File: src/rtl/rst_seq_ctrl_pkg.sv
// Shared definitions for the reset sequencer: FSM encoding, reset-cause codes,
// default parameter values and a small counter-load helper.
package rst_pkg;

  typedef enum logic [2:0] {
    ST_IDLE    = 3'd0,
    ST_ASSERT  = 3'd1,
    ST_WAIT_LO = 3'd2,
    ST_RELEASE = 3'd3,
    ST_WAIT_HI = 3'd4
  } state_t;

  localparam logic [1:0] CAUSE_NONE = 2'b00;
  localparam logic [1:0] CAUSE_SW   = 2'b01;
  localparam logic [1:0] CAUSE_WDT  = 2'b10;

  localparam int DEF_NDOM        = 3;
  localparam int DEF_RST_GAP     = 4;
  localparam int DEF_ACK_TIMEOUT = 1024;

  // A zero length or gap would never let a down-counter reach its exit value.
  function automatic logic [15:0] at_least_one(input logic [15:0] v);
    return (v == 16'd0) ? 16'd1 : v;
  endfunction

endpackage

File: src/rtl/rst_seq_ctrl_sync2.sv
// Two-flop synchronizer bank; resets to 0 so an unsynchronized input reads as
// "domain held in reset" until it has been sampled twice.
module sync2 #(
  parameter int WIDTH = 1
) (
  input  logic             clk_i,
  input  logic             rst_ni,
  input  logic [WIDTH-1:0] d_i,
  output logic [WIDTH-1:0] q_o
);

  logic [WIDTH-1:0] meta_q;
  logic [WIDTH-1:0] sync_q;

  always_ff @(posedge clk_i or negedge rst_ni) begin
    if (!rst_ni) begin
      meta_q <= '0;
      sync_q <= '0;
    end else begin
      meta_q <= d_i;
      sync_q <= meta_q;
    end
  end

  assign q_o = sync_q;

endmodule

File: src/rtl/rst_seq_ctrl.sv
// Reset sequencer: asserts all domain soft resets, waits for acknowledge, then
// releases the domains one at a time, RST_GAP cycles apart, and waits again.
module rst_seq_ctrl
  import rst_pkg::*;
#(
  parameter int NDOM        = DEF_NDOM,
  parameter int RST_GAP     = DEF_RST_GAP,
  parameter int ACK_TIMEOUT = DEF_ACK_TIMEOUT
) (
  input  logic            pclk,
  input  logic            prst_n,
  input  logic            test_mode,
  input  logic            sw_rst_req,
  input  logic            wdt_expire,
  input  logic [7:0]      rst_len,
  input  logic [NDOM-1:0] dom_rst_n_in,
  output logic [NDOM-1:0] dom_rst_req_n,
  output logic            busy,
  output logic [1:0]      rst_cause,
  output logic            timeout_err
);

  localparam int IDX_W = (NDOM > 1) ? $clog2(NDOM) : 1;
  localparam logic [IDX_W-1:0] LAST_IDX = IDX_W'(NDOM - 1);
  localparam logic [15:0] GAP_LD  = at_least_one(16'(RST_GAP));
  localparam logic [15:0] TO_LAST = (ACK_TIMEOUT <= 1)     ? 16'd0 :
                                    (ACK_TIMEOUT > 65536) ? 16'hFFFF :
                                                            16'(ACK_TIMEOUT - 1);

  state_t           state_q, state_d;
  logic [15:0]      cnt_q, cnt_d;
  logic [15:0]      tcnt_q, tcnt_d;
  logic [IDX_W-1:0] idx_q, idx_d;
  logic [NDOM-1:0]  req_n_q, req_n_d;
  logic [1:0]       cause_q, cause_d;
  logic             pend_q, pend_d;
  logic             terr_q, terr_d;
  logic [NDOM-1:0]  ack_s;
  logic             leave_lo;

  sync2 #(.WIDTH(NDOM)) u_ack_sync (
    .clk_i  (pclk),
    .rst_ni (prst_n),
    .d_i    (dom_rst_n_in),
    .q_o    (ack_s)
  );

  // NOTE: every variable gets a default at the top of the block so that no
  // path through the case statement can leave it unassigned and infer a latch.
  always_comb begin
    state_d  = state_q;
    cnt_d    = cnt_q;
    idx_d    = idx_q;
    tcnt_d   = (tcnt_q == 16'hFFFF) ? tcnt_q : tcnt_q + 16'd1;
    req_n_d  = req_n_q;
    cause_d  = cause_q;
    pend_d   = pend_q;
    terr_d   = terr_q;
    leave_lo = 1'b0;

    if (test_mode) begin
      state_d = ST_IDLE;
      req_n_d = '1;
      pend_d  = 1'b0;
      cnt_d   = '0;
      idx_d   = '0;
      tcnt_d  = '0;
    end else begin
      if (state_q != ST_IDLE && wdt_expire) pend_d = 1'b1;

      case (state_q)
        ST_IDLE: begin
          if (sw_rst_req || wdt_expire || pend_q) begin
            state_d = ST_ASSERT;
            cause_d = (wdt_expire || pend_q) ? CAUSE_WDT : CAUSE_SW;
            cnt_d   = at_least_one({8'd0, rst_len});
            req_n_d = '0;
            pend_d  = 1'b0;
            tcnt_d  = '0;
          end
        end

        ST_ASSERT: begin
          if (cnt_q <= 16'd1) begin
            state_d = ST_WAIT_LO;
            tcnt_d  = '0;
          end else begin
            cnt_d = cnt_q - 16'd1;
          end
        end

        ST_WAIT_LO: begin
          if (ack_s == '0) begin
            leave_lo = 1'b1;
          end else if (tcnt_q >= TO_LAST) begin
            leave_lo = 1'b1;
            terr_d   = 1'b1;
          end
        end

        ST_RELEASE: begin
          if (cnt_q <= 16'd1) begin
            req_n_d[idx_q] = 1'b1;
            if (idx_q == LAST_IDX) begin
              state_d = ST_WAIT_HI;
              tcnt_d  = '0;
            end else begin
              idx_d = idx_q + 1'b1;
              cnt_d = GAP_LD;
            end
          end else begin
            cnt_d = cnt_q - 16'd1;
          end
        end

        ST_WAIT_HI: begin
          if (&ack_s) begin
            state_d = ST_IDLE;
            tcnt_d  = '0;
          end else if (tcnt_q >= TO_LAST) begin
            state_d = ST_IDLE;
            tcnt_d  = '0;
            terr_d  = 1'b1;
          end
        end

        default: begin
          state_d = ST_IDLE;
          req_n_d = '1;
        end
      endcase

      // Domain 0 is released on RELEASE entry; a single domain skips RELEASE.
      if (leave_lo) begin
        req_n_d[0] = 1'b1;
        tcnt_d     = '0;
        if (NDOM == 1) begin
          state_d = ST_WAIT_HI;
        end else begin
          state_d = ST_RELEASE;
          cnt_d   = GAP_LD;
          idx_d   = IDX_W'(1);
        end
      end
    end
  end

  // NOTE: sequential state uses non-blocking assignments so every flop samples
  // the pre-edge value of the others, independent of statement order.
  always_ff @(posedge pclk or negedge prst_n) begin
    if (!prst_n) begin
      state_q <= ST_IDLE;
      cnt_q   <= '0;
      tcnt_q  <= '0;
      idx_q   <= '0;
      req_n_q <= '1;
      cause_q <= CAUSE_NONE;
      pend_q  <= 1'b0;
      terr_q  <= 1'b0;
    end else begin
      state_q <= state_d;
      cnt_q   <= cnt_d;
      tcnt_q  <= tcnt_d;
      idx_q   <= idx_d;
      req_n_q <= req_n_d;
      cause_q <= cause_d;
      pend_q  <= pend_d;
      terr_q  <= terr_d;
    end
  end

  assign dom_rst_req_n = test_mode ? '1 : req_n_q;
  assign busy          = (state_q != ST_IDLE);
  assign rst_cause     = cause_q;
  assign timeout_err   = terr_q;

endmodule

File: config.mk
export PLATFORM = ihp-sg13g2
export DESIGN_NAME = rst_seq_ctrl
export DESIGN_NICKNAME = d
export VERILOG_FILES = /design/src/rtl/rst_seq_ctrl_pkg.sv /design/src/rtl/rst_seq_ctrl_sync2.sv /design/src/rtl/rst_seq_ctrl.sv
export SDC_FILE = /design/constraint.sdc
export NUM_CORES = 1
export LEC_CHECK = 0
export CAP_MARGIN = 10
export CELL_PAD_IN_SITES_DETAIL_PLACEMENT = 1
export CELL_PAD_IN_SITES_GLOBAL_PLACEMENT = 1
export CORE_MARGIN = 20
export CORE_UTILIZATION = 45
export DETAILED_ROUTE_END_ITERATION = 8
export DONT_BUFFER_PORTS = 1
export PLACE_DENSITY = 0.88
export RECOVER_POWER = 100
export SYNTH_ARGS = -nofsm -noshare
export SYNTH_HDL_FRONTEND = slang
export SYNTH_SLANG_ARGS = --single-unit
File: constraint.sdc
create_clock -name pclk -period 1.4 [get_ports pclk]
set_clock_uncertainty 0.2 [all_clocks]
set_input_delay 0.28 -clock pclk [delete_from_list [all_inputs] [get_ports pclk]]
set_output_delay 0.28 -clock pclk [all_outputs]
set_load 0.02 [all_outputs]
# Yosys cells after proc, flatten, opt, wreduce, memory -nomap -nowiden

Cells that the tools add are included.

Word-level logic and storage cells: 116
Bits in registers: 50
Input port bits: 16

Equal/unequal tests: 21
$lt $le $gt $ge: 4
Bitwise logic cells: 2
Add/subtract/negate cells: 3
Muxes and demuxes: 53
Reductions and logical operators: 22

Operators by type and width:

| kind                                                                 | number |
|---|---|
| 2-to-1 mux 16 bit                                                    | 15 |
| one-hot mux 16 bit (4 select lines)                                  | 1 |
| one-hot mux 16 bit (3 select lines)                                  | 1 |
| 2-to-1 mux 3 bit                                                     | 12 |
| != test 4 bit (second input constant)                                | 5 |
| adder 16 x 1 -> 16 bit (second input constant)                       | 1 |
| equality test 16 bit (second input constant)                         | 1 |
| greater-or-equal comparator 16 x 10 -> 1 bit (second input constant) | 1 |
| <= comparator 16 x 1 -> 1 bit (second input constant)                | 1 |
| subtractor 16 x 1 -> 16 bit (second input constant)                  | 1 |
| one-hot mux 3 bit (5 select lines)                                   | 1 |
| AND reduction 3 bit                                                  | 5 |
| 2-to-1 mux 1 bit                                                     | 13 |
| 2-to-1 mux 2 bit                                                     | 6 |
| != test 5 bit (second input constant)                                | 2 |
| != test 3 bit (second input constant)                                | 3 |
| one-hot mux 3 bit (3 select lines)                                   | 1 |
| nonzero test 3 bit                                                   | 3 |
| zero test 8 bit                                                      | 1 |
| 2-to-1 mux 8 bit                                                     | 1 |
| AND reduction 4 bit                                                  | 2 |
| equality test 3 x 2 -> 1 bit (second input constant)                 | 2 |
| zero test 3 bit                                                      | 2 |
| AND reduction 6 bit                                                  | 1 |
| 19 further kinds                                                     | 23 |

# Longest topological paths before layout

Gate-level depths: netlist of the first run.

Depth after elaboration: 9
Gate-level depth with buffers: 9
Depth with buffers taken out: 6

# Modules after synthesis

Synthesis of the first run repeated with hierarchy kept, for this count alone.

Cell total of the unflattened synthesis: 322
Area total of the unflattened synthesis: 5,061.8 um2

Modules (own cells, without submodules):

| module       | area an instance (um2) | times used | cells each |
|---|---|---|---|
| rst_seq_ctrl | 4,767.9                | 1          | 316 |
| sync2        | 293.9                  | 1          | 6 |

# Worst setup path after synthesis of the first run

Ideal clock, no wire load.

Path kind: reg-to-reg
Start: reg cnt_q[4]
End: reg cnt_q[4]
Library setup time: 0.122 ns
Buffers on the path: 2
Cell stages (with the launch flop): 8
Data arrival time: 1.261 ns
Slack: -0.183 ns
Cell sequence: dfrbpq_1 -> nor4_2 -> nand4_1 -> o21ai_1 -> a21o_2 -> buf_8 -> buf_16 -> mux2_1

Word-level cells in the longest chain between the ends: 5
Elaborated cells on any way between the ends: 10

Ends and longest elaborated chain:

| item                                                                                | line                                    | text |
|---|---|---|
| start, declared                                                                     | rst_seq_ctrl.sv:31                      | `logic [15:0] cnt_q, cnt_d;` |
| start signal, assigned                                                              | rst_seq_ctrl.sv:162                     | `cnt_q <= cnt_d;` |
| subtractor 16 x 1 -> 16 bit / <= comparator 16 x 1 -> 1 bit (equally long branches) | n/a                                     |  |
| 2-to-1 mux 16 bit, on equally long branches                                         | rst_seq_ctrl.sv:102, rst_seq_ctrl.sv:84 |  |
| one-hot mux 16 bit (3 select lines)                                                 | rst_seq_ctrl.sv:71                      | `case (state_q)` |
| 2-to-1 mux 16 bit                                                                   | rst_seq_ctrl.sv:134                     | `if (leave_lo) begin` |
| 2-to-1 mux 16 bit                                                                   | rst_seq_ctrl.sv:61                      | `if (test_mode) begin` |

Several ways; a longest one is shown, not always the timed one. The select of a mux whose other input is x is not followed.
A chain may end at the register's enable or synchronous reset.

# Worst setup path in the final report of the first run

Start: reg cnt_q[5]
End: reg tcnt_q[3]

Word-level cells in the longest chain between the ends: 5
Elaborated cells on any way between the ends: 6

Ends and longest elaborated chain:

| item                                        | line                                    | text |
|---|---|---|
| <= comparator 16 x 1 -> 1 bit *             | rst_seq_ctrl.sv:84, rst_seq_ctrl.sv:102 |  |
| 2-to-1 mux 16 bit, on equally long branches | rst_seq_ctrl.sv:102, rst_seq_ctrl.sv:84 |  |
| one-hot mux 16 bit (4 select lines) *       | rst_seq_ctrl.sv:71                      |  |
| 2-to-1 mux 16 bit *                         | rst_seq_ctrl.sv:134                     |  |
| 2-to-1 mux 16 bit *                         | rst_seq_ctrl.sv:61                      |  |
| named net tcnt_d[3]                         | rst_seq_ctrl.sv:32                      | `logic [15:0] tcnt_q, tcnt_d;` |
| end signal, assigned                        | rst_seq_ctrl.sv:163                     | `tcnt_q <= tcnt_d;` |
| end, declared                               | rst_seq_ctrl.sv:32                      |  |

The timed path passes the listed nets; every way through them passes the cells marked *.

==> metrics.md, run 1 <==
| Metric | Value |
|---|---|
| Antenna Nets Post-Route | 0 |
| Die width | 145 um |
| Crit path DAT | roughly 1500 ps |
| Share of cells above drive strength 1 | 19.0% |
| VDD IR max | 0.00734 V |
| Most frequent cells in the layout | buf_1 (84), dfrbpq_1 (42), nand2_1 (27) |
| Ports | 23 |
| Psw | roughly 0.0014 W |
| Status | complete, but fails checks |
| Hold Crit Endpoint | rst_cause[0] |
| Die ar. | 21000 um^2 |
| Final #Nets | 437 |
| Filler instances | 738 |
| Synth-to-layout area growth | 26.9% |
| Post-Syn Area per Cell | about 16 um^2 |
| Worst hold path depth | 3 |
| Family with the most delay on the worst path | simple AND/OR/NAND/NOR gates |
| Failing checks | max-fanout violations, negative setup slack |
| H-tree Lvls | 3 |
| Clock share of power | 12.5% |
| Total global-route track usage | 7.25% |
| Num Clock Sinks | 50 |
| Wire length per cell | 28.0 um |
| Crit-path cells | nor4_2, nand4_1, buf_4, buf_1, nor2_2, a21oi_2, o21ai_1, buf_4, a21oi_1 |
| # diodes | 0 |
| Final Hold Vio Count | 0 |
| Net Sw Frac | 29.7% |
| Register-to-register setup slack | -220 ps |
| Largest net degree at the start of global routing | 51 |
| R2r endpoint | tcnt_q[3] |
| Crit end category | register |
| Via density | 6.41 |
| Critical path fanouts, max | 8 |
| Leak | 261 nW |
| Final hold slack | 29.8 ps |
| Core Area | 10700 um^2 |
| Gate power share | 36.8% |
| CTS tree | done |
| Crit path required time | 1310 ps |
| Buf/Inv on CP | 3 |
| Total Power | 0.00476 W |
| RR Startpoint | cnt_q[5] |
| Number of max-cap violations | 0 |
| Pint | 0.00334 W |
| First-pass GRT wire length | 17.6 mm |
| Area leader, netlist | dfrbpq_1 |
| Worst R2R Path Depth | 9 |
| Placer Congestion | 0.511 |
| DR pass1 iterations | 4 |
| Critical path type | register to register |
| Sequential area share after synthesis | 49.5% |
| Die H | around 140 um |
| Pins over their fanout limit | 2 |
| Iter 0 DRT Violations | roughly 160 |
| Total grt overflow | 0 |
| Post-synth cell types | 30 |
| Placement row count | 27 |
| Synth Cell Area | 4950 um^2 |
| CTS Buf Count | 9 |
| Max stage delay cell, worst path | dfrbpq_2 |
| Hold WC Path Type | input port to register |
| Vias in the first global route | 2771 |
| Fin. max-slew vios | 0 |
| Final wirelength | approximately 12 mm |
| Register share of total power | 50.7% |
| Routed vias | 2731 |
| Worst path max stage delay | ~200 ps |
| Most common cell after layout, fill and taps aside | buf_1 |
| # port buffers | 0 |
| Final Setup Violations | 35 |
| Largest cells by area after synthesis | dfrbpq_1 (50%), a21oi_1 (6.2%), a21o_1 (4.4%), nand2_1 (4.3%), nor2_1 (4.3%) |
| Hold path start | wdt_expire |
| Syn Nets | 318 |
| Startpoint types | register |
| Fin crit share | 115% |
| Yosys reg bits | 50 |
| Multi-input logic area | about 2500 um^2 |
| Syn. warnings | 1 |
| DP HPWL | 7.51 mm |
| Latest clock arrival within the worst-skew pair | 240 ps |
| Worst-path clk slew | approximately 50 ps |
| Drt drc | 0 |
| Worst-Margin Slew | 565 ps |
| Clock Tree Root | buf_4 |
| Post-route setup slack | -216 ps |
| N_taps | 0 |
| Power per cell area | 758 nW/um^2 |
| Area fraction of the dominant cell type after synthesis | 49.5% |
| Clk buf depth | 2 |
| Synth Instances | 302 |
| Initial Utilization | 46.3% |
| Initial antenna violation count | 0 |
| Fin crit period | 1620 ps |
| RSZ-0062 raised after global routing | yes |
| FF/Latch Area | 2460 um^2 |
| Fmax | 0.619 GHz |
| Worst slew margin | 77.5% |
| Cell mode on critical path | buf_4 |
## sequential cells by signal, indices dropped and copies added, names as in the netlist
name,cells
u_ack_sync.meta_q,3
timeout_err,1
state_q,3
pend_q,1
cnt_q,16
idx_q,2
req_n_q,3
tcnt_q,16
u_ack_sync.q_o,3
rst_cause,2
## worst reg2reg max path, stage delays in order (launching register included)
cell and delay (ps):
dfrbpq_2 200, nor4_2 190, nand4_1 160, buf_4 120, buf_1 70, nor2_2 60, a21oi_2 70, o21ai_1 180
buf_4 190, a21oi_1 40
## layer usage
layer	part of all wire (%)	vias up	wire length [um]	global-route usage [%]
Metal4	6.7	6	797	0.417
Metal2	56	1265	6640	20.2
Metal5	0.16	-	19	0
Metal1	-	1353	-	-
Metal3	37	107	4460	9.79
## power groups by stage
stage	registers [W]	clock network (W)	logic (W)
5_1_grt	0.00243	0.000660	0.00190
4_1_cts	0.00241	0.000611	0.00151
3_3_place_gp	0.00242	0	0.00134
3_5_place_dp	0.00243	0	0.00140
6_report	0.00241	0.000596	0.00175
2_1_floorplan	0.00244	0	0.000891
## worst max path at each step
| stage | start | endpoint | slack [ps] | cells after the start |
|---|---|---|---|---|
| 4_1_cts | cnt_q[14] | cnt_q[10] | -110 | 8 |
| 3_3_place_gp | cnt_q[9] | tcnt_q[1] | -170 | 8 |
| 2_1_floorplan | cnt_q[5] | cnt_q[2] | -170 | 7 |
| 6_report | cnt_q[5] | tcnt_q[3] | -220 | 9 |
| 5_1_grt | cnt_q[5] | tcnt_q[3] | -290 | 9 |
| 3_5_place_dp | cnt_q[9] | tcnt_q[4] | -230 | 8 |
## logic make-up after synthesis
family	Yosys count	synth area share, %
multiplexers	5	1.83
AND/OR/NAND/NOR	136	24.8
flip-flops	50	49.5
buffers and inverters	21	3.82
XOR/XNOR	18	5.28
AO/OA/AOI/OAI	72	14.8
## synthesized netlist by cell type
| cell type | n |
|---|---|
| nor2b_1 | 6 |
| a21oi_1 | 34 |
| and2_1 | 4 |
| mux2_1 | 5 |
| nor3_1 | 14 |
| o21ai_1 | 14 |
| dfrbpq_1 | 50 |
| nand3b_1 | 2 |
| buf_1 | 5 |
| nand4_1 | 6 |
| nand3_1 | 19 |
| nand2_1 | 29 |
| and3_1 | 1 |
| inv_1 | 12 |
| xnor2_1 | 10 |
| a21o_1 | 17 |
| xor2_1 | 8 |
| nor4_2 | 2 |
| or4_1 | 1 |
| nor2_1 | 29 |
| buf_2 | 2 |
| buf_8 | 1 |
| and4_1 | 5 |
| buf_16 | 1 |
| or3_1 | 2 |
| nand2b_1 | 8 |
| or2_1 | 3 |
| nor4_1 | 5 |
| a22oi_1 | 6 |
| a21o_2 | 1 |
## area by class of cell
class | count | area share, %
Multi-Input combinational cell | 231 | 40.0
Sequential cell | 50 | 39.3
Timing Repair Buffer | 117 | 16.9
Clock buffer | 10 | 2.20
Inverter | 12 | 1.07
Clock inverter | 6 | 0.521
## metrics by stage
stage | instance area [um^2] | setup TNS [ps] | util [%] | std cells | worst slack (ps)
6_report | 6270 | -5080 | 58.7 | 426 | -216
5_1_grt | 6270 | -8020 | 58.7 | 426 | -287
4_1_cts | 5940 | -2710 | 55.6 | 411 | -113
3_5_place_dp | 5530 | -4920 | 51.8 | 380 | -232
3_3_place_gp | 5530 | -3480 | 51.8 | 380 | -165
2_1_floorplan | 4960 | -2660 | - | 302 | -170
## what timing repair did
| action | 4_1_cts | 5_1_grt |
|---|---|---|
| resized for setup | 13 | 47 |
| hold endpoints to repair | 61 | 41 |
| pin swaps | 13 | 30 |
| endpoints found under the setup margin | 40 | 41 |
| hold buffers | 8 | 3 |
| setup buffers | 7 | 16 |
No activity file was read; power rests on OpenSTA's default activity.
==> run 2: changes to the inputs <==
--- a/config.mk
+++ b/config.mk
@@ -9,10 +9,10 @@
 export CELL_PAD_IN_SITES_DETAIL_PLACEMENT = 1
 export CELL_PAD_IN_SITES_GLOBAL_PLACEMENT = 1
 export CORE_MARGIN = 20
-export CORE_UTILIZATION = 45
+export CORE_UTILIZATION = 50
 export DETAILED_ROUTE_END_ITERATION = 8
 export DONT_BUFFER_PORTS = 1
-export PLACE_DENSITY = 0.88
+export PLACE_DENSITY = 0.92
 export RECOVER_POWER = 100
 export SYNTH_ARGS = -nofsm -noshare
 export SYNTH_HDL_FRONTEND = slang
==> constraint.sdc (replaced) <==
create_clock -name pclk -period 1.5 [get_ports pclk]
set_clock_uncertainty 0.2 [all_clocks]
set_input_delay 0.3 -clock pclk [delete_from_list [all_inputs] [get_ports pclk]]
set_output_delay 0.3 -clock pclk [all_outputs]
set_load 0.02 [all_outputs]
==> run 2 against run 1 <==
Net effect: highest routed layer unchanged; power fell by 2.6%; setup slack worse by 57 ps; die area fell by 7.3%; sequential share of layout area grew 0.073 points; maximum frequency shrank 8.9%; utilization grew 8.2 points; non-clock buffer count shrank 1; the flow finishes with violations (negative setup slack); via count grew 10%; worst hold slack improved by 4.8 ps; clock-buffer cell count unchanged; first-iteration DRC count grew 85%; largest cell class unchanged; largest power group unchanged.
==> metrics.md, run 2 (synthesis results as in run 1) <==
| Metric | Value |
|---|---|
| Status | complete, but fails checks |
| Failing checks | negative setup slack |
| Fmax | 0.564 GHz |
| Worst path max stage delay | 280 ps |
| Crit path DAT | 1700 ps |
| Leak | 176 nW |
| Total Power | 0.00463 W |
| CTS tree | done |
| VDD IR max | 0.00653 V |
| Top Registers | cnt_q x16, tcnt_q x16 |
| Total global-route track usage | 8.69% |
| Total grt overflow | 0 |
| Via density | 7.09 |
| Placer Congestion | about 0.49 |
| FF/Latch Area | approximately 2500 um^2 |
| DP HPWL | around 7.5 mm |
| Critical path fanouts, max | 8 |
| Fin. max-slew vios | 0 |
| Final Setup Violations | 39 |
| Design area | 6260 um^2 |
| Filler instances | 625 |
| Initial Utilization | 52.9% |
| Fin crit share | 118% |
| Initial antenna violation count | 0 |
| Cell mode on critical path | a21o_1 |
| DR pass1 iterations | 4 |
| Core Area | slightly above 9000 um^2 |
| Startpoint types | register |
| Post-route setup slack | -273 ps |
| Drt drc | 0 |
| Crit end category | register |
| Latest clock arrival within the worst-skew pair | between 200 and 300 ps |
| Final #Nets | 436 |
| First-pass GRT wire length | 18.9 mm |
| Largest net degree at the start of global routing | 27 |
| Die H | 139 um |
| CTS Buf Count | 9 |
| Worst-Margin Slew | 292 ps |
| Most frequent cells in the layout | buf_1 (82), dfrbpq_1 (43), nor2_1 (25), nand2_1 (25) |
| Routed vias | about 3.0k |
| N_taps | 0 |
| Post-place setup slack | -81.8 ps |
| Multi-input logic area | 2510 um^2 |
| Max stage delay cell, worst path | nor4_1 |
| Num Clock Sinks | 50 |
| Placement row count | 25 |
| Ports | 23 |
| Final wirelength | 14.5 mm |
| Die width | approximately 140 um |
| Fin crit period | around 1800 ps |
| Worst-path clk slew | 50 ps |
| Final Hold Vio Count | 0 |
| Dpl cell area | 5370 um^2 |
| Clk buf depth | 2 |
| RSZ-0062 raised after global routing | yes |
| Critical path type | register to register |
| # diodes | 0 |
| Pins over their fanout limit | 0 |
| Number of max-cap violations | 0 |
| Crit-path cells | nor4_1, nand4_1, buf_2, o21ai_1, a21o_2, buf_8, a21o_1, a21o_1 |
| Power per cell area | 740 nW/um^2 |
| Share of cells above drive strength 1 | a little under a fifth |
| Die ar. | 19400 um^2 |
| Wire length per cell | 34.2 um |
| Most common cell after layout, fill and taps aside | buf_1 |
| Iter 0 DRT Violations | 287 |
| Clock Tree Root | buf_4 |
| Vias in the first global route | 2810 |
| # port buffers | 0 |
| Crit path required time | 1420 ps |
| H-tree Lvls | 3 |
| Synth-to-layout area growth | 26.5% |
| Antenna Nets Post-Route | 0 |
| Worst slew margin | 88.4% |
| Hold WC Path Type | input port to register |
| Final Util | 67.0% |
-- run 2: changes by cell type in the layout (fill, tap and decap cells not counted), sizes merged --
cell         previous run  this run
dlygate4sd3            10        11
buf                   117       115
-- run 2: report_power, final --
part	switching, W	total, W	internal [W]
logic	0.00102	0.00176	0.000748
clock network	0.000361	0.000604	0.000242
registers	0.000134	0.00226	0.00213
total	0.00151	0.00463	0.00312
-- run 2: layer usage --
| metal | vias up | share of wire (%) | wire [um] | global-route usage [%] |
|---|---|---|---|---|
| Metal5 | - | 0.041 | 6 | 0 |
| Metal4 | 2 | 10 | 1520 | 0.192 |
| Metal3 | 200 | 37 | 5380 | 11.4 |
| Metal2 | 1465 | 52 | 7610 | 24.9 |
| Metal1 | 1346 | - | - | - |
-- run 2: cell type report --
type	instances	share of cell area (%)
flip-flops and latches	50	39.3
clock inverters	6	0.522
clock buffers	10	2.20
inverters	12	1.07
repair buffers	116	16.8
multi-input cells	231	40.1
-- run 2: path summary, 6_finish.rpt --
check	depth (start not counted)	slack, ps	end	start
setup / recovery	8	-270	cnt_q[8]	cnt_q[9]
hold / removal	2	30	timeout_err	test_mode
setup reg to reg	8	-270	cnt_q[8]	cnt_q[9]
hold reg to reg	1	120	cnt_q[15]	cnt_q[15]
max in group asynchronous	3	30	tcnt_q[15]	prst_n
min in group asynchronous	1	470	state_q[1]	prst_n
-- run 2: timing repair --
item	in CTS	in global routing
pin swaps	13	27
gates resized for setup	17	45
hold endpoints to repair	36	0
hold buffers	11	0
setup buffers	17	20
setup endpoints to repair	34	41
cloned	0	0
-- run 2: worst max-delay path, delay by kind of cell, from the launching register on --
kind / cells / cell delay (ps)
buffers and inverters: 2 / 250
AND/OR/NAND/NOR: 2 / 460
flip-flops: 1 / 190
AO/OA/AOI/OAI: 4 / 560
-- run 2: through the flow --
stage	setup TNS, ps	hold WS [ps]	instances
detailed placement	-1200	-15.2	362
global placement	-68.4	-15.5	362
floorplan	-420	-16.4	302
finish	-5940	34.6	425
global route	-8100	11.7	425
CTS	-486	22.6	406
